==> config.mk <==
export PLATFORM = asap7
export DESIGN_NAME = uart_rx_frame_flat
export DESIGN_NICKNAME = d
export VERILOG_FILES = /design/src/rtl/uart_rx_frame_if.sv /design/src/rtl/uart_rx_frame.sv /design/src/flat_wrapper.sv
export SDC_FILE = /design/constraint.sdc
export NUM_CORES = 1
export LEC_CHECK = 0
export ABC_AREA = 1
export BUFFER_PORTS_ARGS = -buffer_cell BUFx2_ASAP7_75t_R
export CORE_UTILIZATION = 61
export CORNER = TC
export DETAILED_ROUTE_END_ITERATION = 10
export PLACE_DENSITY_LB_ADDON = 0.25
export SETUP_SLACK_MARGIN = 15.0
export SLEW_MARGIN = 10
export SYNTH_ARGS = -nofsm -noshare
export SYNTH_HDL_FRONTEND = slang
export SYNTH_SLANG_ARGS = --single-unit
==> constraint.sdc <==
# times in ps, capacitances in fF
create_clock -name CLOCK_50 -period 300 [get_ports CLOCK_50]
set_clock_uncertainty 10 [all_clocks]
set_input_delay 30 -clock CLOCK_50 [delete_from_list [all_inputs] [get_ports CLOCK_50]]
set_output_delay 30 -clock CLOCK_50 [all_outputs]
set_load 0.5 [all_outputs]
==> src/rtl/uart_rx_frame_if.sv <==
// Parallel side of the UART receiver plus the serial line it listens to.
// The slave modport is the receiver; the master modport is whoever drives the line and consumes bytes.
interface uart_rx_frame_if #(
    parameter int unsigned DATA_BITS = 8
);
    logic                 rx;
    logic [DATA_BITS-1:0] data;
    logic                 valid;
    logic                 frame_err;
    logic                 busy;

    modport master (
        output rx,
        input  data,
        input  valid,
        input  frame_err,
        input  busy
    );

    modport slave (
        input  rx,
        output data,
        output valid,
        output frame_err,
        output busy
    );
endinterface

==> src/rtl/uart_rx_frame.sv <==
// 8N1 UART receiver: synchronises rx, samples mid-bit, presents good bytes with a valid strobe
// and flags low stop bits with a frame_err strobe before waiting out the break.
module uart_rx_frame #(
    parameter int unsigned CLKS_PER_BIT = 434,
    parameter int unsigned DATA_BITS    = 8
) (
    input  logic            CLOCK_50,
    input  logic            Reset,
    uart_rx_frame_if.slave  bus
);
    localparam int unsigned CNT_W = $clog2(CLKS_PER_BIT);
    localparam int unsigned IDX_W = (DATA_BITS > 1) ? $clog2(DATA_BITS) : 1;
    localparam logic [CNT_W-1:0] HALF     = CNT_W'((CLKS_PER_BIT - 1) / 2);
    localparam logic [CNT_W-1:0] LAST     = CNT_W'(CLKS_PER_BIT - 1);
    localparam logic [IDX_W-1:0] LAST_IDX = IDX_W'(DATA_BITS - 1);

    typedef enum logic [2:0] {
        S_IDLE,
        S_START,
        S_DATA,
        S_STOP,
        S_BREAK
    } state_t;

    state_t               state_q, state_d;
    logic                 sync1_q, sync1_d;
    logic                 sync2_q, sync2_d;
    logic                 hist_q, hist_d;
    logic [1:0]           warm_q, warm_d;
    logic [CNT_W-1:0]     cnt_q, cnt_d;
    logic [IDX_W-1:0]     idx_q, idx_d;
    logic [DATA_BITS-1:0] shift_q, shift_d;
    logic [DATA_BITS-1:0] data_q, data_d;
    logic                 valid_q, valid_d;
    logic                 err_q, err_d;
    logic                 busy_q, busy_d;
    logic                 fall_c;
    logic [CNT_W-1:0]     cnt_inc_c;

    // The history flop only holds a real line sample three clocks after reset;
    // gating on warm_q keeps a line held low across reset release from looking like an edge.
    assign fall_c    = (warm_q == 2'd3) && hist_q && !sync2_q;
    assign cnt_inc_c = cnt_q + CNT_W'(1);

    always_comb begin
        state_d = state_q;
        cnt_d   = cnt_q;
        idx_d   = idx_q;
        shift_d = shift_q;
        data_d  = data_q;
        valid_d = 1'b0;
        err_d   = 1'b0;
        sync1_d = bus.rx;
        sync2_d = sync1_q;
        hist_d  = sync2_q;
        warm_d  = (warm_q == 2'd3) ? warm_q : warm_q + 2'd1;

        unique case (state_q)
            S_IDLE: begin
                if (fall_c) begin
                    state_d = S_START;
                    cnt_d   = '0;
                end
            end
            S_START: begin
                if (cnt_q == HALF) begin
                    cnt_d   = '0;
                    idx_d   = '0;
                    state_d = sync2_q ? S_IDLE : S_DATA;
                end else begin
                    cnt_d = cnt_inc_c;
                end
            end
            S_DATA: begin
                if (cnt_q == LAST) begin
                    shift_d[idx_q] = sync2_q;
                    cnt_d          = '0;
                    if (idx_q == LAST_IDX) begin
                        state_d = S_STOP;
                    end else begin
                        idx_d = idx_q + IDX_W'(1);
                    end
                end else begin
                    cnt_d = cnt_inc_c;
                end
            end
            S_STOP: begin
                if (cnt_q == LAST) begin
                    cnt_d = '0;
                    if (sync2_q) begin
                        data_d  = shift_q;
                        valid_d = 1'b1;
                        state_d = S_IDLE;
                    end else begin
                        err_d   = 1'b1;
                        state_d = S_BREAK;
                    end
                end else begin
                    cnt_d = cnt_inc_c;
                end
            end
            S_BREAK: begin
                if (sync2_q) begin
                    state_d = S_IDLE;
                    cnt_d   = '0;
                end
            end
            default: begin
                state_d = S_IDLE;
                cnt_d   = '0;
            end
        endcase

        busy_d = (state_d != S_IDLE);
    end

    always_ff @(posedge CLOCK_50 or posedge Reset) begin
        if (Reset) begin
            sync1_q <= 1'b1;
            sync2_q <= 1'b1;
            hist_q  <= 1'b1;
            warm_q  <= '0;
            state_q <= S_IDLE;
            cnt_q   <= '0;
            idx_q   <= '0;
            shift_q <= '0;
            data_q  <= '0;
            valid_q <= 1'b0;
            err_q   <= 1'b0;
            busy_q  <= 1'b0;
        end else begin
            sync1_q <= sync1_d;
            sync2_q <= sync2_d;
            hist_q  <= hist_d;
            warm_q  <= warm_d;
            state_q <= state_d;
            cnt_q   <= cnt_d;
            idx_q   <= idx_d;
            shift_q <= shift_d;
            data_q  <= data_d;
            valid_q <= valid_d;
            err_q   <= err_d;
            busy_q  <= busy_d;
        end
    end

    assign bus.data      = data_q;
    assign bus.valid     = valid_q;
    assign bus.frame_err = err_q;
    assign bus.busy      = busy_q;
endmodule

==> src/flat_wrapper.sv <==
// flat-port wrapper written by rule: the top's interface ports become plain ports
module uart_rx_frame_flat 
#(
    parameter int unsigned CLKS_PER_BIT = 434,
    parameter int unsigned DATA_BITS    = 8
)
  (CLOCK_50, Reset, bus_rx, bus_data, bus_valid, bus_frame_err, bus_busy);
  uart_rx_frame_if #(.DATA_BITS(DATA_BITS)) bus_i ();
  input  logic CLOCK_50;
  input  logic Reset;
  input wire logic [$bits(bus_i.rx)-1:0] bus_rx;
  output wire logic [$bits(bus_i.data)-1:0] bus_data;
  output wire logic [$bits(bus_i.valid)-1:0] bus_valid;
  output wire logic [$bits(bus_i.frame_err)-1:0] bus_frame_err;
  output wire logic [$bits(bus_i.busy)-1:0] bus_busy;
  assign bus_i.rx = bus_rx;
  assign bus_data = bus_i.data;
  assign bus_valid = bus_i.valid;
  assign bus_frame_err = bus_i.frame_err;
  assign bus_busy = bus_i.busy;
  uart_rx_frame #(.CLKS_PER_BIT(CLKS_PER_BIT), .DATA_BITS(DATA_BITS)) u_core (.CLOCK_50(CLOCK_50), .Reset(Reset), .bus(bus_i));
endmodule
==> results of run 1 <==
through the flow:
step / power [uW] / instances / setup slack, ps
final: 351.6 / 384 / 22.33
after global routing: 364.0 / 384 / 12.72
after CTS: 344.0 / 380 / 16.02
after detailed placement: 268.2 / 367 / 15.29
after global placement: 266.6 / 367 / 22.29
after floorplan: 261.3 / 298 / 26.92
repair_timing:
| item | 4_1_cts | 5_1_grt |
|---|---|---|
| endpoints found under the hold margin | 9 | 0 |
| setup buffers | 1 | 4 |
| gates resized for setup | 0 | 2 |
| setup endpoints to repair | 3 | 18 |
| hold buffers | 4 | 0 |
worst min-delay path, cell delays in order:
cell,delay (ps)
BUFx2,15
BUFx2,17
INVx1,50
per-layer routing:
metal  up-vias  track usage, %  share of wire [%]
M1         888               -                  -
M2        1208           18.24                 39
M3         111           15.51                 49
M4           8           2.281                9.4
M5           0           2.334                1.9
M6           0               0                  0
M7           -               0                  0
cells by family (layout without fill, tap and decap cells):
kind of cell,after synthesis,in the layout
xor+xnor,6,6
compound gates,38,38
flops,39,39
other cells,1,39
buf+inv,62,94
simple gates,114,114
report_power, final:
part,internal [uW],switching (uW)
combinational,62.5,76.3
clock,23.0,51.8
sequential,119,18.7
total,205,147
final timing paths:
check                      depth (start not counted)  slack, ps                  to
min reg2reg                                        1         38       u_core.hist_d
max reg2reg                                        5         22  u_core.bus.data[1]
max                                                5         22  u_core.bus.data[1]
min                                                3          9   u_core.shift_q[7]
min in group CLOCK_50                              4         11      u_core.sync1_q
max in group asynchronous                          4        191     u_core.cnt_q[1]
cells in the final DEF, fill, tap and decap left out:
| cell type | n |
|---|---|
| INVx8 | 1 |
| NAND3x1 | 11 |
| OR3x1 | 4 |
| INVx3 | 3 |
| INVx2 | 2 |
| DFFASRHQNx1 | 39 |
| AO21x2 | 2 |
| OR2x2 | 2 |
| NOR2x1 | 35 |
| OA21x2 | 2 |
| TIEHIx1 | 39 |
| NAND2x1 | 33 |
| NAND3x2 | 1 |
| BUFx3 | 19 |
| AND5x1 | 1 |
| AND4x1 | 1 |
| XOR2x2 | 5 |
| BUFx6f | 1 |
| XNOR2x2 | 1 |
| AND3x1 | 6 |
| NOR2x2 | 3 |
| BUFx2 | 23 |
| AND2x2 | 8 |
| INVx1 | 45 |
| AND3x2 | 1 |
| NOR3x1 | 4 |
| OAI22x1 | 4 |
| AOI21x1 | 3 |
| NAND2x2 | 4 |
| OAI21x1 | 15 |
| AO21x1 | 12 |
layout make-up:
| type | count | area, um^2 |
|---|---|---|
| clock buffer | 6 | 0.4374 |
| clock inverter | 2 | 0.1458 |
| fill | 304 | 14.27 |
| inverter | 49 | 2.304 |
| multi-input combinational | 158 | 16.84 |
| sequential | 39 | 14.78 |
| tap | 54 | 1.575 |
| tie | 39 | 1.706 |
| timing repair buffer | 37 | 3.047 |
flip-flops by register name, summed over array words and instances (netlist names):
name,flops
u_core.warm_q,2
u_core.bus.data,8
u_core.state_q,3
u_core.cnt_q,9
u_core.hist_d,1
u_core.bus.busy,1
u_core.idx_q,3
u_core.bus.frame_err,1
u_core.bus.valid,1
u_core.shift_q,8
u_core.hist_q,1
u_core.sync1_q,1
==> metrics.cfg, run 1 <==
[timing]
worst_pin_slew_ps = 137.3
hold_ws_ps = 8.627
max_freq_mhz = 3601
slew_viol_final = 0
setup-tns-final_ps = 0
setup_viol = 0
rsz0062_at_grt = true
finalCriticalPeriod_ps = 277.7
max-slew-margin-rel_pct = 57.10
finalCritPeriodShare_pct = 92.56
finalHoldViolations = 0

[floorplanning]
start_util_pct = 64.00
io_pins = 14
dieArea_um2 = 92.22
core_area_um2 = 55.11
rows = 27
dieHeight_um = 9.603
die-width_um = 9.603

[critical_path]
crit_required_ps = 329
worstPathCellList = AND2x2, NAND3x2, NOR2x2, NAND2x2, AO21x2
rr_startpoint = u_core.cnt_q[2]
cpMaxStageDelayCell = DFFASRHQNx1
path_max_fanout = 16
cp-start-kind = flip-flop
critical_path_arrival_ps = 307
path_delay_family = simple AND/OR/NAND/NOR gates
critPathLaunch = u_core.cnt_q[2]
path_buf_inv = 0
crit_path_end_kind = flip-flop
critPathMaxStageDelay_ps = 85
path_class = flip-flop to flip-flop

[drt]
totalWireLength_um = 530
via_count = 2215
final_antenna_net_count = 0
drc = 0
drtIter0Drc = 39
wl_m4_um = 50
first_pass_iters = 4
wl_m3_um = 259
wl_m2_um = 208
routedWlPerCell_um = 1.380
via_per_inst = 5.768

[status]
status = finished, final reports clean

[yosys]
ys_top_cells_by_area = DFFASRHQNx1 (42%), NOR2x1 (8.7%), NAND2x1 (8.2%)
synth.most_common_cell = INVx1
synthAdderAreaFrac_pct = 0
synthSimpleGateAreaFrac_pct = 33.24
syn_area_um2 = 35.27
synthCells = 260
synth_xor_area_share_pct = 2.728
synth.yosys.seq_area_share_pct = 41.92
ys_types = 31
synth-compound-area-share_pct = 11.74
synth_largest_area_cell = DFFASRHQNx1
synth_common_cells = INVx1 (46), DFFASRHQNx1 (39), NOR2x1 (35)
ys.flop_type = DFFASRHQNx1
synth.top_cell.area_share_pct = 41.92
synth_comb_area_leader = simple AND/OR/NAND/NOR gates
synthArstFlopShare_pct = 100.0
ys_seq_elements = 39
synth.avg_cell_area_um2 = 0.1357
yosysWarnings = 1

[power]
ir_drop_v = 0.002630
cellLeakagePower_uw = 0.02933
p_per_area_mw_per_mm2 = 8611

[grt]
grt_use_total_pct = 7.846
grt_pass1_wl_um = 910
grt_pass1_vias = 2105
grt_max_degree = 17
grt-ovfl-total = 0

[layout]
fin_area_um2 = 40.84
drive_gt1_share_pct = 23.64
nets = 332
area_growth_pct = 15.79
utilization_pct = 74.10
diodes = 0

[place]
dpl_cell_area_um2 = 39.50
port_buffers = 13
dp_hpwl_um = 422.8
gp_congestion = 0.5668

[clock_tree]
clk_pin_slew_ps = 37
clockBufferDepth = 2
clk_latency_ps = 55
cts_max_level = 2
cts_root_buffer = BUFx2
clock_sinks = 39
cts_tree = done
cts_buffers = 5

[run]
max-cap-violations = 0

[hold_path]
hp-class = input pin to async pin

Note: power is estimated with default switching activity, not from simulation.
==> inputs of run 2 (changes only) <==
CORE_UTILIZATION = 30   (was 61)
==> run 2 against run 1 <==
Net effect:
- sequential power barely moved
- sequential share of layout area is 1.1 points lower
- core utilization fell by 37 points
- global-route usage down 3.5 points
- total power rose by 6.3%
- sequential cell count stayed put
- register-to-register slack improved by 2 ps
- critical path depth increased by 2
- final area increased by 3.1%
- via count fell by 2.8%
- fmax is 0.83% higher
- critical endpoint is now u_core.cnt_q[1]
==> metrics.cfg, run 2 (synthesis gave the netlist of run 1 again) <==
[timing]
max_freq_mhz = 3631
slew_viol_final = 0
worst_pin_slew_ps = 70.21
layout_setup_ws_ps = 24.61
finalCritPeriodShare_pct = 91.80
setup-tns-final_ps = 0
finalCriticalPeriod_ps = 275.4
hold_ws_ps = 1.472
finalHoldViolations = 0
max-slew-margin-rel_pct = 78.06
setup_viol = 0
rsz0062_at_grt = true

[grt]
grt_max_degree = 22
grt_pass1_vias = 2109
grt_pass1_wl_um = 939
grt-ovfl-total = 0
grt_use_total_pct = 4.368

[power]
cellLeakagePower_uw = 0.03049
ir_drop_v = 0.003375
p_per_area_mw_per_mm2 = 8878

[clock_tree]
cts_max_level = 2
cts_buffers = 5
clockBufferDepth = 2
clock_sinks = 39
clk_pin_slew_ps = 23
cts_root_buffer = BUFx4
cts_tree = done
clk_latency_ps = 56

[critical_path]
critPathMaxStageDelay_ps = 70
rr_endpoint = u_core.cnt_q[1]
cp-start-kind = flip-flop
cpMaxStageDelayCell = DFFASRHQNx1
path_max_fanout = 5
worstPathCellList = INVx1, NAND2x1, NOR2x1, AOI21x1, NAND2x1, XOR2x2, AND2x2
rrSetupSlack_ps = 25
critical_path_arrival_ps = 305
ff2ff_path_depth = 7
path_common_cell = NAND2x1
rr_startpoint = u_core.state_q[2]
crit_required_ps = 329
crit_path_end_kind = flip-flop
path_class = flip-flop to flip-flop

[drt]
drtIter0Drc = 44
final_antenna_net_count = 0
drc = 0
via_count = 2153
totalWireLength_um = 540
routedWlPerCell_um = 1.320
via_per_inst = 5.264
first_pass_iters = 3

[layout]
nets = 333
drive_gt1_share_pct = 23.56
fin_area_um2 = 42.12
diodes = 0
area_growth_pct = 19.43
largest_register = u_core.cnt_q
largest_reg_flops = 9
layout_common_cells = INVx1 (46), DFFASRHQNx1 (39), TIEHIx1 (39)
layout_commonest_cell = INVx1
utilization_pct = 37.04

[place]
port_buffers = 13
dpl_cell_area_um2 = 40.43
gp_congestion = 0.5315
dp_hpwl_um = 419.4
place_ws_ps = 16.11

[floorplanning]
dieHeight_um = 12.84
die-width_um = 12.84
rows = 39
io_pins = 14
start_util_pct = 31.01
core_area_um2 = 113.7
dieArea_um2 = 164.9

[run]
max-cap-violations = 0

[hold_path]
hp-class = input pin to async pin

[status]
status = finished, final reports clean

[run 2: per-layer routing]
metal	vias up	track usage [%]	wire length [um]
M7	-	0	0
M6	0	0	0
M5	0	1.372	12
M4	14	1.571	23
M3	44	8.846	278
M2	1206	9.552	225
M1	889	-	-
[run 2: worst max-delay path by stage]
| stage | start | slack (ps) | endpoint |
|---|---|---|---|
| floorplan | u_core.cnt_q[1] | 27 | u_core.bus.data[1] |
| global placement | u_core.cnt_q[6] | 17 | u_core.bus.data[1] |
| detailed placement | u_core.cnt_q[6] | 16 | u_core.bus.data[1] |
| CTS | u_core.cnt_q[0] | 19 | u_core.idx_q[0] |
| global route | u_core.cnt_q[0] | 13 | u_core.bus.busy |
| finish | u_core.state_q[2] | 25 | u_core.cnt_q[1] |
[run 2: per-stage QoR]
step	total power, uW	std cells
2_1_floorplan	261.3	298
3_3_place_gp	276.2	393
3_5_place_dp	275.9	393
4_1_cts	377.6	406
5_1_grt	392.6	409
6_report	374.0	409
[run 2: power by group]
part / switching, uW / internal [uW]
clock network: 49.6 / 50.6
registers: 16.6 / 120
logic: 74.8 / 62.5
[run 2: area by class of cell]
cell class | count | area [um^2]
tap | 78 | 2.274
inverter | 49 | 2.289
fill | 598 | 71.60
sequential | 39 | 14.78
tie | 39 | 1.706
clock buffer | 8 | 0.8602
timing repair buffer | 38 | 3.251
multi-input combinational | 158 | 16.96
[run 2: critical path, delay by kind of cell, from the launching register on]
kind,cells,cell delay (ps)
compound gates,1,40
buf+inv,1,26
simple gates,4,75
xor+xnor,1,37
flops,1,70
[run 2: repair_timing]
item                                   in CTS  in global routing
endpoints found under the hold margin      39                  0
pin swaps                                   1                  1
setup endpoints to repair                   3                 14
hold buffers                                4                  0
setup buffers                               1                  3
gates resized for setup                     0                  1
==> inputs of run 3 (changes only) <==
BUFFER_PORTS_ARGS = -buffer_cell BUFx3_ASAP7_75t_R   (was -buffer_cell BUFx2_ASAP7_75t_R)
==> run 3 against run 2 <==
Net effect:
- global-route usage hardly changed
- critical endpoint is now u_core.idx_q[0]
- via count up 0.19%
- critical path type unchanged
- sequential power about the same
- largest power group unchanged
- total power is 3.6% higher
- final area rose by 0.83%
- fmax down 1.1%
==> metrics.cfg, run 3 (synthesis gave the netlist of run 1 again) <==
[status]
status = finished, final reports clean

[layout]
largest_register = u_core.cnt_q
largest_reg_flops = 9
area_growth_pct = 20.42
layout_common_cells = INVx1 (46), DFFASRHQNx1 (39), TIEHIx1 (39)
nets = 336
utilization_pct = 37.35
drive_gt1_share_pct = 23.95
layout_commonest_cell = INVx1
diodes = 0

[clock_tree]
cts_max_level = 2
cts_root_buffer = BUFx4
clk_latency_ps = 56
cts_resized = 0
cts_tree = done
clk_pin_slew_ps = 23
cts_buffers = 5
clockBufferDepth = 2
clock_sinks = 39

[grt]
grt_use_m4_pct = 1.450
grt_pass1_vias = 2053
grt-busiest-layer = M2
use_m3_pct = 8.827
grtUsagem2_pct = 9.666
grt-ovfl-total = 0
grt_max_degree = 22
grt_use_total_pct = 4.364
grt_pass1_wl_um = 934

[timing]
rsz0062_at_grt = true
worst_pin_slew_ps = 73.60
setup-tns-final_ps = 0
finalHoldViolations = 0
max_freq_mhz = 3591
finalCriticalPeriod_ps = 278.5
max-slew-margin-rel_pct = 77.00
setup_viol = 0
finalCritPeriodShare_pct = 92.83
slew_viol_final = 0

[drt]
via_per_inst = 5.235
first_pass_iters = 3
drc = 0
drtIter0Drc = 44
routedWlPerCell_um = 1.320
final_antenna_net_count = 0
via_count = 2157
totalWireLength_um = 544

[run]
max-cap-violations = 0

[floorplanning]
die-width_um = 12.84
dieArea_um2 = 164.9
dieHeight_um = 12.84
io_pins = 14
start_util_pct = 31.01
rows = 39
core_area_um2 = 113.7

[critical_path]
critical_path_arrival_ps = 307
crit_required_ps = 328
path_max_fanout = 6
path_class = flip-flop to flip-flop
cp-start-kind = flip-flop
rr_startpoint = u_core.cnt_q[0]
critPathLaunch = u_core.cnt_q[0]
crit_path_end_kind = flip-flop

[place]
dp_hpwl_um = 435
port_buffers = 13
gp_congestion = 0.5369

[power]
ir_drop_v = 0.003542
p_per_area_mw_per_mm2 = 9123
power.total_uw = 387.5
cellLeakagePower_uw = 0.03146

[hold_path]
hp-class = input pin to async pin

## run 3: final timing paths
| kind | endpoint | slack, ps | cells past startpoint |
|---|---|---|---|
| worst max-delay path | u_core.idx_q[0] | 22 | 5 |
| worst min-delay path | u_core.cnt_q[4] | 7 | 4 |
| worst max register to register | u_core.idx_q[0] | 22 | 5 |
| worst min register to register | u_core.hist_d | 36 | 1 |
| max in group asynchronous | u_core.hist_q | 176 | 5 |
| min in group CLOCK_50 | u_core.sync1_q | 12 | 4 |
## run 3: timing repair
item | CTS | global route
hold endpoints to repair | 5 | 0
setup buffers | 1 | 4
setup endpoints to repair | 3 | 12
hold buffers | 5 | 0
pin swaps | 1 | 0
## run 3: per-stage QoR
stage	hold WS [ps]	cells	setup WS, ps	cell area [um^2]
final	7.002	412	21.50	42.47
after global routing	8.661	412	12.94	42.47
after CTS	8.594	408	18.67	42.12
after detailed placement	24.11	394	15.75	40.65
after global placement	24.13	394	17.75	40.65
after floorplan	9.624	298	26.92	36.93
## run 3: report_power, final
part / internal, uW / switching, uW
clock: 56.5 / 50.8
combinational: 67.8 / 75.9
sequential: 120 / 16.5
## run 3: final cells by class
| class | instances | area, um^2 |
|---|---|---|
| multi-input cells | 158 | 16.83 |
| well taps | 78 | 2.274 |
| clock inverters | 1 | 0.07290 |
| repair buffers | 41 | 3.630 |
| fillers | 594 | 71.25 |
| clock buffers | 7 | 0.8894 |
| tie cells | 39 | 1.706 |
| flip-flops and latches | 39 | 14.78 |
| inverters | 49 | 2.289 |
## run 3: critical path, cell delays in order, from the launching register on
cell,delay (ps)
DFFASRHQNx1,83
NOR3x1,38
NAND3x1,46
OAI21x1,37
AO21x1,34
NAND2x1,11
## run 3: per-layer routing
metal  up-vias  share of wire (%)  wire length (um)
M1         896                  -                 -
M2        1198                 43               233
M3          50                 51               275
M4          13                4.0                22
M5           0                2.4                13
M6           0                  0                 0
M7           -                  0                 0
